===== config.mk =====
export PLATFORM = asap7
export DESIGN_NAME = prewish5k_inputs
export DESIGN_NICKNAME = d
export VERILOG_FILES = /design/src/rtl/prewish5k_pkg.sv /design/src/rtl/prewish5k_debounce_bit.sv /design/src/rtl/prewish5k_inputs.sv
export SDC_FILE = /design/constraint.sdc
export NUM_CORES = 1
export LEC_CHECK = 0
export ABC_AREA = 0
export BUFFER_PORTS_ARGS = -buffer_cell BUFx2_ASAP7_75t_R
export CAP_MARGIN = 20
export CORE_UTILIZATION = 50
export CORNER = WC
export DETAILED_ROUTE_END_ITERATION = 10
export PLACE_DENSITY = 0.74
export SLEW_MARGIN = 20
export SYNTH_ARGS = -nofsm -noshare
export SYNTH_HDL_FRONTEND = slang
export SYNTH_HIERARCHICAL = 1
export SYNTH_MINIMUM_KEEP_SIZE = 0
export SYNTH_SLANG_ARGS = --single-unit

===== constraint.sdc =====
# times in ps, capacitances in fF
create_clock -name CLK_I -period 1100 [get_ports CLK_I]
set_clock_uncertainty 15 [all_clocks]
set_input_delay 55 -clock CLK_I [delete_from_list [all_inputs] [get_ports CLK_I]]
set_output_delay 55 -clock CLK_I [all_outputs]
set_load 5 [all_outputs]

===== src/rtl/prewish5k_pkg.sv =====
// Shared constants and types for the prewish5k input block.
package prewish5k_pkg;

  localparam int unsigned DATA_W                 = 8;
  localparam int unsigned DEF_DEBOUNCE_TICK_BITS = 16;
  localparam int unsigned DEF_STABLE_TICKS       = 3;
  // Width of the per-bit run counter; covers STABLE_TICKS up to 15.
  localparam int unsigned STABLE_CNT_W           = 4;

  typedef enum logic [1:0] {
    ST_IDLE = 2'b00,
    ST_RESP = 2'b01,
    ST_ACK  = 2'b10
  } hs_state_t;

endpackage


===== src/rtl/prewish5k_debounce_bit.sv =====
// One input bit: 2-flop synchronizer followed by a tick-sampled debouncer.
import prewish5k_pkg::*;

module prewish5k_debounce_bit #(
  parameter int unsigned STABLE_TICKS = DEF_STABLE_TICKS
) (
  input  logic clk,
  input  logic rst,
  input  logic tick,
  input  logic raw,
  output logic deb_next
);

  localparam logic [STABLE_CNT_W-1:0] CNT_LAST = STABLE_CNT_W'(STABLE_TICKS - 1);

  logic                    sync1;
  logic                    sync2;
  logic                    deb;
  logic [STABLE_CNT_W-1:0] cnt;
  logic [STABLE_CNT_W-1:0] cnt_next;

  // Next debounced state; exported so a same-cycle update is visible to the reader.
  always_comb begin
    deb_next = deb;
    cnt_next = cnt;
    if (tick) begin
      if (sync2 == deb) begin
        cnt_next = '0;
      end else if (cnt == CNT_LAST) begin
        deb_next = sync2;
        cnt_next = '0;
      end else begin
        cnt_next = cnt + 1'b1;
      end
    end
  end

  // Synchronizer chain and debounce state registers.
  always_ff @(posedge clk) begin
    if (rst) begin
      sync1 <= 1'b0;
      sync2 <= 1'b0;
      deb   <= 1'b0;
      cnt   <= '0;
    end else begin
      sync1 <= raw;
      sync2 <= sync1;
      deb   <= deb_next;
      cnt   <= cnt_next;
    end
  end

endmodule


===== src/rtl/prewish5k_inputs.sv =====
// Debounced button/DIP inputs served over a strobe/ack request interface.
import prewish5k_pkg::*;

module prewish5k_inputs #(
  parameter int unsigned DEBOUNCE_TICK_BITS = DEF_DEBOUNCE_TICK_BITS,
  parameter int unsigned STABLE_TICKS       = DEF_STABLE_TICKS,
  parameter int unsigned ALIVE_BITS         = 22
) (
  input  logic              CLK_I,
  input  logic              RST_I,
  input  logic              STB_I,
  input  logic [DATA_W-1:0] DAT_I,
  output logic              STB_O,
  output logic [DATA_W-1:0] DAT_O,
  input  logic [DATA_W-1:0] i_raw,
  output logic              o_alive
);

  logic [DEBOUNCE_TICK_BITS-1:0] tick_cnt;
  logic                          tick;
  logic [ALIVE_BITS-1:0]         alive_cnt;
  logic [DATA_W-1:0]             deb_next;
  logic [DATA_W-1:0]             mask;
  hs_state_t                     state;

  assign tick    = &tick_cnt;
  assign o_alive = alive_cnt[ALIVE_BITS-1];

  // Free-running sample-tick and alive counters.
  always_ff @(posedge CLK_I) begin
    if (RST_I) begin
      tick_cnt  <= '0;
      alive_cnt <= '0;
    end else begin
      tick_cnt  <= tick_cnt + 1'b1;
      alive_cnt <= alive_cnt + 1'b1;
    end
  end

  for (genvar i = 0; i < DATA_W; i++) begin : g_bit
    prewish5k_debounce_bit #(
      .STABLE_TICKS(STABLE_TICKS)
    ) u_bit (
      .clk     (CLK_I),
      .rst     (RST_I),
      .tick    (tick),
      .raw     (i_raw[i]),
      .deb_next(deb_next[i])
    );
  end

  // Request handshake: latch mask, respond with masked state, then ack low.
  always_ff @(posedge CLK_I) begin
    if (RST_I) begin
      state <= ST_IDLE;
      mask  <= '0;
      DAT_O <= '0;
      STB_O <= 1'b0;
    end else begin
      case (state)
        ST_IDLE: begin
          STB_O <= 1'b0;
          if (STB_I) begin
            mask  <= DAT_I;
            state <= ST_RESP;
          end
        end
        ST_RESP: begin
          DAT_O <= deb_next & mask;
          STB_O <= 1'b1;
          state <= ST_ACK;
        end
        ST_ACK: begin
          STB_O <= 1'b0;
          state <= ST_IDLE;
        end
        default: begin
          STB_O <= 1'b0;
          state <= ST_IDLE;
        end
      endcase
    end
  end

endmodule


==> flow_summary_export.csv, run 1 <==
group,metric,value,unit
detailed_routing,num_vias,4869,
power,ir_drop,0.00105,V
layout,fill_cells,694,
layout,fin_nets,628,
clocking,htreeDepth,4,
min_path,min_from,"RST_I",
sta,fin_tns_setup,0,ps
setup_path,slowest_stage,"OR5x1",
run,drv_cap,0,
power,intPower,0.181,mW
detailed_routing,route.m3.wl,591,µm
layout,final_core_util,58.3,%
clocking,clkLatencyLatePin,121,ps
power,seqPwrFrac,44.0,%
yosys,async_flop_share,0,%
sta,period_needed,764,ps
detailed_routing,drt-m2-wl,486,µm
sta,slew_violations,0,
outcome,status,"finished, final reports clean",
floorplanning,die_x,14.4,µm
power,switching_share,19.8,%
global_route,track_usage,7.30,%
setup_path,r2r_start,"tick_cnt[0]$_SDFF_PP0_",
place,place.gp.congestion,0.542,
setup_path,required,1196,ps
power,switchingPower,0.0448,mW
sta,hold_ws,4.95,ps
power,pwr-share-clk,51.2,%
yosys,ys_ff_latch,113,
floorplanning,die_h,14.4,µm
global_route,grt_pass1_wl,2.00,mm
setup_path,ff2ff_path_depth,9,
clocking,cts_made_buffers,17,
min_path,worstHoldPathCells,2,
yosys,avgSynthCellArea,0.138,µm²
setup_path,rrSetupSlack,336,ps
sta,setup_viol,0,
detailed_routing,routed_via_density,6.84,
layout,areaGrowthSynthToFinish,13.8,%
sta,relSlewSlack,26.8,%
yosys,synth_cells,554,
sta,timing_worst_slew_pin_value,234,ps
global_route,grt_pass1_vias,4649,
setup_path,path_class,"flip-flop to flip-flop",
setup_path,cp_cell_sequence,"OR5x1, OR3x1, OR3x1, INVx3, BUFx2, INVx3, OR5x1, OA21x2, AO32x1",
layout,multi_input_area,35.9,µm²
yosys,syn_nets,573,
layout,diodes,0,
sta,timing.final.crit_share,69.4,%
setup_path,slowest_delay,109,ps
setup_path,r2r_end,"DAT_O[5]$_SDFFE_PP0P_",
floorplanning,initial_core_util,51.2,%
detailed_routing,detail_route.wl_per_cell,1.66,µm
power,power_density,2600,mW/mm²
detailed_routing,wl_m4,62,µm
detailed_routing,drc,0,
floorplanning,boundaryPins,29,
floorplanning,dieArea,207,µm²
floorplanning,core_area,150,µm²
place,dp_hpwl,772,µm
power,leakage,1100,nW
setup_path,start_kind,"flip-flop",
layout,layout-drive-gt1-share,41.2,%
sta,fmax,1310,MHz
yosys,syn_area,76.6,µm²
detailed_routing,routed_wirelength,1.18,mm
detailed_routing,antenna_left,0,
min_path,worstHoldEndpoint,"g_bit[3].u_bit/sync2$_SDFF_PP0_",
clocking,clk_pin_slew,21,ps
setup_path,worst_ep_arrival_time,860,ps
min_path,hold_path_class,"input pin to flip-flop",
detailed_routing,first_pass_iters,2,
sta,grt_setup_unrepaired,"false",
clocking,clock-root-buffer,"BUFx4",
clocking,cts_resized,0,
yosys,ys.flop_type,"DFFHQNx1",
clocking,clkSinkCount,113,
sta,finalHoldViolCount,0,
floorplanning,rows,45,
place,portBuffers,28,
yosys,yosysUniqueCellTypes,34,
global_route,grt_max_degree,46,
power,pwr-share-comb,4.8,%
global_route,gr-total-overflow,0,
clocking,tritoncts,"built",
setup_path,worst-path-max-fanout,43,
yosys,ys_seq_area_share,43.0,%
layout,ff_latch_area,33.0,µm²
yosys,yosysWarnings,40,
clocking,cts_buffer_depth,2,
setup_path,endpoint_kind,"flip-flop",
detailed_routing,drtIter0Drc,137,
## what timing repair did
item / in CTS / in global routing
endpoints found under the setup margin: 0 / 0
endpoints found under the hold margin: 17 / 0
hold buffers: 41 / 0
setup buffers: 0 / 0
## worst max-delay path by stage
stage / start / end / slack (ps) / cells after the start
after floorplan: tick_cnt[0]$_SDFF_PP0_ / DAT_O[0]$_SDFFE_PP0P_ / 175 / 10
after global placement: tick_cnt[0]$_SDFF_PP0_ / DAT_O[5]$_SDFFE_PP0P_ / 353 / 9
after detailed placement: tick_cnt[0]$_SDFF_PP0_ / DAT_O[5]$_SDFFE_PP0P_ / 343 / 9
after CTS: tick_cnt[0]$_SDFF_PP0_ / DAT_O[5]$_SDFFE_PP0P_ / 337 / 9
after global routing: tick_cnt[0]$_SDFF_PP0_ / DAT_O[5]$_SDFFE_PP0P_ / 313 / 9
final: tick_cnt[0]$_SDFF_PP0_ / DAT_O[5]$_SDFFE_PP0P_ / 336 / 9
## cell usage in the layout (no fill, tap or decap), types with 16 or more instances in the layout
cell	count
DFFHQNx1	113
BUFx2	70
INVx1	69
AND3x1	45
OR3x1	23
INVx3	22
NAND2x1	22
BUFx10	22
AND2x2	20
OA211x2	20
NOR2x1	20
OR4x2	19
AO31x2	18
OAI21x1	16
OA21x2	16
## Yosys cell counts (2+ instances only)
master | number | area (µm²)
BUFx2 | 28 | 2.04
AND3x1 | 45 | 3.94
XNOR2x2 | 9 | 1.44
AOI21x1 | 3 | 0.350
BUFx6f | 9 | 1.31
INVx3 | 16 | 1.17
OR2x2 | 3 | 0.262
AO32x1 | 8 | 0.933
OR4x1 | 5 | 0.510
XOR2x2 | 15 | 2.41
OR4x2 | 19 | 2.22
AND2x2 | 20 | 1.75
AO31x2 | 18 | 4.20
NOR2x1 | 20 | 1.75
OR5x2 | 9 | 1.18
AND5x1 | 9 | 1.05
DFFHQNx1 | 113 | 33.0
NOR3x1 | 2 | 0.321
AO21x1 | 9 | 0.787
OR3x1 | 23 | 2.01
OR5x1 | 11 | 1.28
OAI21x1 | 16 | 1.87
INVx1 | 71 | 3.11
OA21x2 | 16 | 1.63
OA211x2 | 20 | 2.33
NAND2x1 | 22 | 1.92
AND4x1 | 8 | 0.816
## sequential cells by signal, indices dropped and copies added (netlist names)
| name | cells |
|---|---|
| DAT_O | 8 |
| STB_O | 1 |
| alive_cnt | 22 |
| g_bit.u_bit/cnt | 32 |
| g_bit.u_bit/deb | 8 |
| g_bit.u_bit/sync1 | 8 |
| g_bit.u_bit/sync2 | 8 |
| mask | 8 |
| state | 2 |
| tick_cnt | 16 |
## layer usage
metal,part of all wire [%],GRT usage (%)
M7,0,0
M6,0,0
M5,3.3,3.20
M4,5.3,2.24
M3,50,14.5
M2,41,15.7
## worst max-delay path: cells and delay by family (launching register included)
kind                   cells  cell delay (ps)
AO/OA/AOI/OAI              2               74
buffers and inverters      3              220
flip-flops                 1              101
AND/OR/NAND/NOR            4              338
## cells by family (layout without fill, tap and decap cells)
| kind of cell | after synthesis | in the layout | synth area share [%] |
|---|---|---|---|
| DFF | 113 | 113 | 43.0 |
| and+or+nand+nor | 198 | 198 | 25.2 |
| buffers and inverters | 125 | 193 | 10.1 |
| AOI/OAI and AO/OA | 94 | 94 | 16.7 |
| xor gates and xnor gates | 24 | 24 | 5.02 |
## power groups by stage
stage	Sequential [mW]	Combinational, mW	Clock, mW
after CTS	0.0997	0.0106	0.118
after detailed placement	0.103	0.00862	0
final	0.0997	0.0108	0.116
after global placement	0.103	0.00830	0
after floorplan	0.103	0.00711	0
after global routing	0.0997	0.0115	0.121
## layout make-up
type	count	share of cell area [%]
Multi-Input combinational cell	316	41.2
Sequential cell	113	37.8
Timing Repair Buffer	74	6.62
Clock buffer	27	5.97
Inverter	87	4.95
Tap cell	90	3.01
Clock inverter	5	0.418
## per-stage QoR
| step | cell area, µm² | setup WS (ps) | std cells | power [mW] |
|---|---|---|---|---|
| floorplan | 76.6 | 175 | 554 | 0.110 |
| global placement | 77.9 | 353 | 635 | 0.111 |
| detailed placement | 78.2 | 343 | 637 | 0.111 |
| CTS | 86.8 | 337 | 710 | 0.228 |
| global route | 87.2 | 313 | 712 | 0.232 |
| finish | 87.2 | 336 | 712 | 0.227 |
Note: power is estimated with default switching activity, not from simulation.
==> run 2, diff against run 1 <==
clock period = 790 ps   (was 1100 ps; I/O delays follow)
==> run 2 against run 1 <==
Against the previous run:
- core utilization rose by 0.22 points
- via count barely moved
- non-clock buffer count rose by 5
- routed wire length rose by 0.42%
- final cell count rose by 0.70%
- clock power rose by 42%
- sequential power rose by 39%
- total power rose by 40%
- critical endpoint is now DAT_O[4]$_SDFFE_PP0P_
- largest power group unchanged
- highest routed layer unchanged
==> flow_summary_export.csv, run 2 (synthesis results as in run 1) <==
group,metric,value,unit
global_route,gr-total-overflow,0,
global_route,grt_pass1_wl,1.99,mm
detailed_routing,routed_via_density,6.79,
detailed_routing,detail_route.wl_per_cell,1.65,µm
layout,diodes,0,
setup_path,endpoint_kind,"flip-flop",
sta,grt_setup_unrepaired,"false",
floorplanning,core_area,150,µm²
setup_path,start_kind,"flip-flop",
clocking,tritoncts,"built",
layout,top_regs,"g_bit.u_bit/cnt: 32 flops, alive_cnt: 22 flops, tick_cnt: 16 flops",
power,pwr-share-clk,51.8,%
floorplanning,boundaryPins,29,
detailed_routing,drt-m2-wl,480,µm
detailed_routing,drc,0,
setup_path,rrSetupSlack,105,ps
layout,final_cell_mix,"DFFHQNx1, BUFx2, INVx1, AND3x1, OR3x1",
detailed_routing,num_vias,4872,
clocking,clkLatencyLatePin,121,ps
power,switching_share,19.7,%
power,seqPwrFrac,43.6,%
sta,fmax,1460,MHz
clocking,cts_made_buffers,17,
place,place.gp.congestion,0.535,
sta,relSlewSlack,39.2,%
floorplanning,dieArea,207,µm²
sta,period_needed,685,ps
setup_path,required,886,ps
run,drv_cap,0,
power,switchingPower,0.0627,mW
place,place_ws,112,ps
setup_path,worst-path-max-fanout,20,
clocking,htreeDepth,4,
layout,fin_cells,717,
detailed_routing,drtIter0Drc,73,
layout,fill_cells,687,
clocking,cts_buffer_depth,2,
layout,areaGrowthSynthToFinish,14.2,%
detailed_routing,first_pass_iters,4,
clocking,clkSinkCount,113,
clocking,clock-root-buffer,"BUFx4",
floorplanning,initial_core_util,51.2,%
power,pwr-share-comb,4.6,%
layout,layout-drive-gt1-share,41.6,%
global_route,grt_max_degree,24,
outcome,status,"finished, final reports clean",
detailed_routing,antenna_left,0,
global_route,track_usage,7.23,%
floorplanning,die_x,14.4,µm
place,portBuffers,28,
power,power_density,3640,mW/mm²
layout,fin_nets,633,
min_path,hold_path_class,"input pin to flip-flop",
sta,timing_worst_slew_pin_value,195,ps
global_route,grt_pass1_vias,4603,
sta,timing.final.crit_share,86.7,%
setup_path,path_class,"flip-flop to flip-flop",
detailed_routing,wl_m4,72,µm
detailed_routing,routed_wirelength,1.18,mm
sta,finalHoldViolCount,0,
sta,slew_violations,0,
detailed_routing,route.m3.wl,601,µm
sta,fin_ws,105,ps
layout,final_core_util,58.5,%
layout,layout_commonest_cell,"DFFHQNx1",
floorplanning,die_h,14.4,µm
place,dp_hpwl,801,µm
layout,largest_reg_flops,32,
sta,fin_tns_setup,0,ps
power,leakage,1110,nW
floorplanning,rows,45,
layout,regMostFlops,"g_bit.u_bit/cnt",
setup_path,worst_ep_arrival_time,780,ps
power,ir_drop,0.00139,V
clocking,clk_pin_slew,21,ps
place,dp.cells,640,
clocking,cts_resized,0,
sta,setup_viol,0,
power,intPower,0.254,mW
==> run 2: cell count changes in the layout (fill, tap and decap cells not counted), sizes merged <==
cell	previous run	this run
BUF	101	107
INV	92	91
==> run 2: metrics by stage <==
stage	hold WS, ps	cell area (µm²)	power [mW]
after floorplan	17.3	76.6	0.152
after global placement	56.8	78.3	0.154
after detailed placement	57.9	78.5	0.155
after CTS	2.34	87.4	0.320
after global routing	0.229	87.5	0.326
final	7.13	87.5	0.318
==> run 2: routing by layer <==
| layer | track usage, % | up-vias | part of all wire [%] |
|---|---|---|---|
| M1 | - | 2042 | - |
| M2 | 15.9 | 2613 | 41 |
| M3 | 14.4 | 184 | 51 |
| M4 | 2.58 | 33 | 6.1 |
| M5 | 2.41 | 0 | 2.4 |
| M6 | 0 | 0 | 0 |
| M7 | 0 | - | 0 |
==> run 2: what timing repair did <==
action / 4_1_cts / 5_1_grt
hold buffers: 44 / 1
hold endpoints to repair: 26 / 1
setup buffers: 0 / 0
==> run 2: area by class of cell <==
class	instances	area (µm²)	area share [%]
Timing Repair Buffer	79	5.99	6.85
Multi-Input combinational cell	316	35.9	41.1
Clock buffer	28	5.37	6.13
Sequential cell	113	33.0	37.7
Tap cell	90	2.62	3.00
Inverter	87	4.32	4.93
Clock inverter	4	0.321	0.367
==> run 2: power by group through the flow <==
stage	logic [mW]	clock network (mW)	registers (mW)
2_1_floorplan	0.00963	0	0.143
3_3_place_gp	0.0113	0	0.143
3_5_place_dp	0.0117	0	0.143
4_1_cts	0.0147	0.166	0.139
5_1_grt	0.0155	0.171	0.139
6_report	0.0147	0.165	0.139
==> run 2: worst max-delay path: stages, from the launching register on <==
cell and delay [ps]:
DFFHQNx1 102, OR5x1 110, OR3x1 90, OR3x1 68
INVx3 49, BUFx6f 63, INVx3 25, OR5x1 71
OA21x2 31, AO32x1 43
==> run 2: worst paths after layout <==
kind                                         from                              end  depth (start not counted)
setup reg to reg           tick_cnt[0]$_SDFF_PP0_            DAT_O[4]$_SDFFE_PP0P_                          9
hold reg to reg   g_bit[0].u_bit/sync1$_SDFF_PP0_  g_bit[0].u_bit/sync2$_SDFF_PP0_                          1
setup / recovery           tick_cnt[0]$_SDFF_PP0_            DAT_O[4]$_SDFFE_PP0P_                          9
hold / removal                           DAT_I[0]             mask[0]$_SDFFE_PP0P_                          4
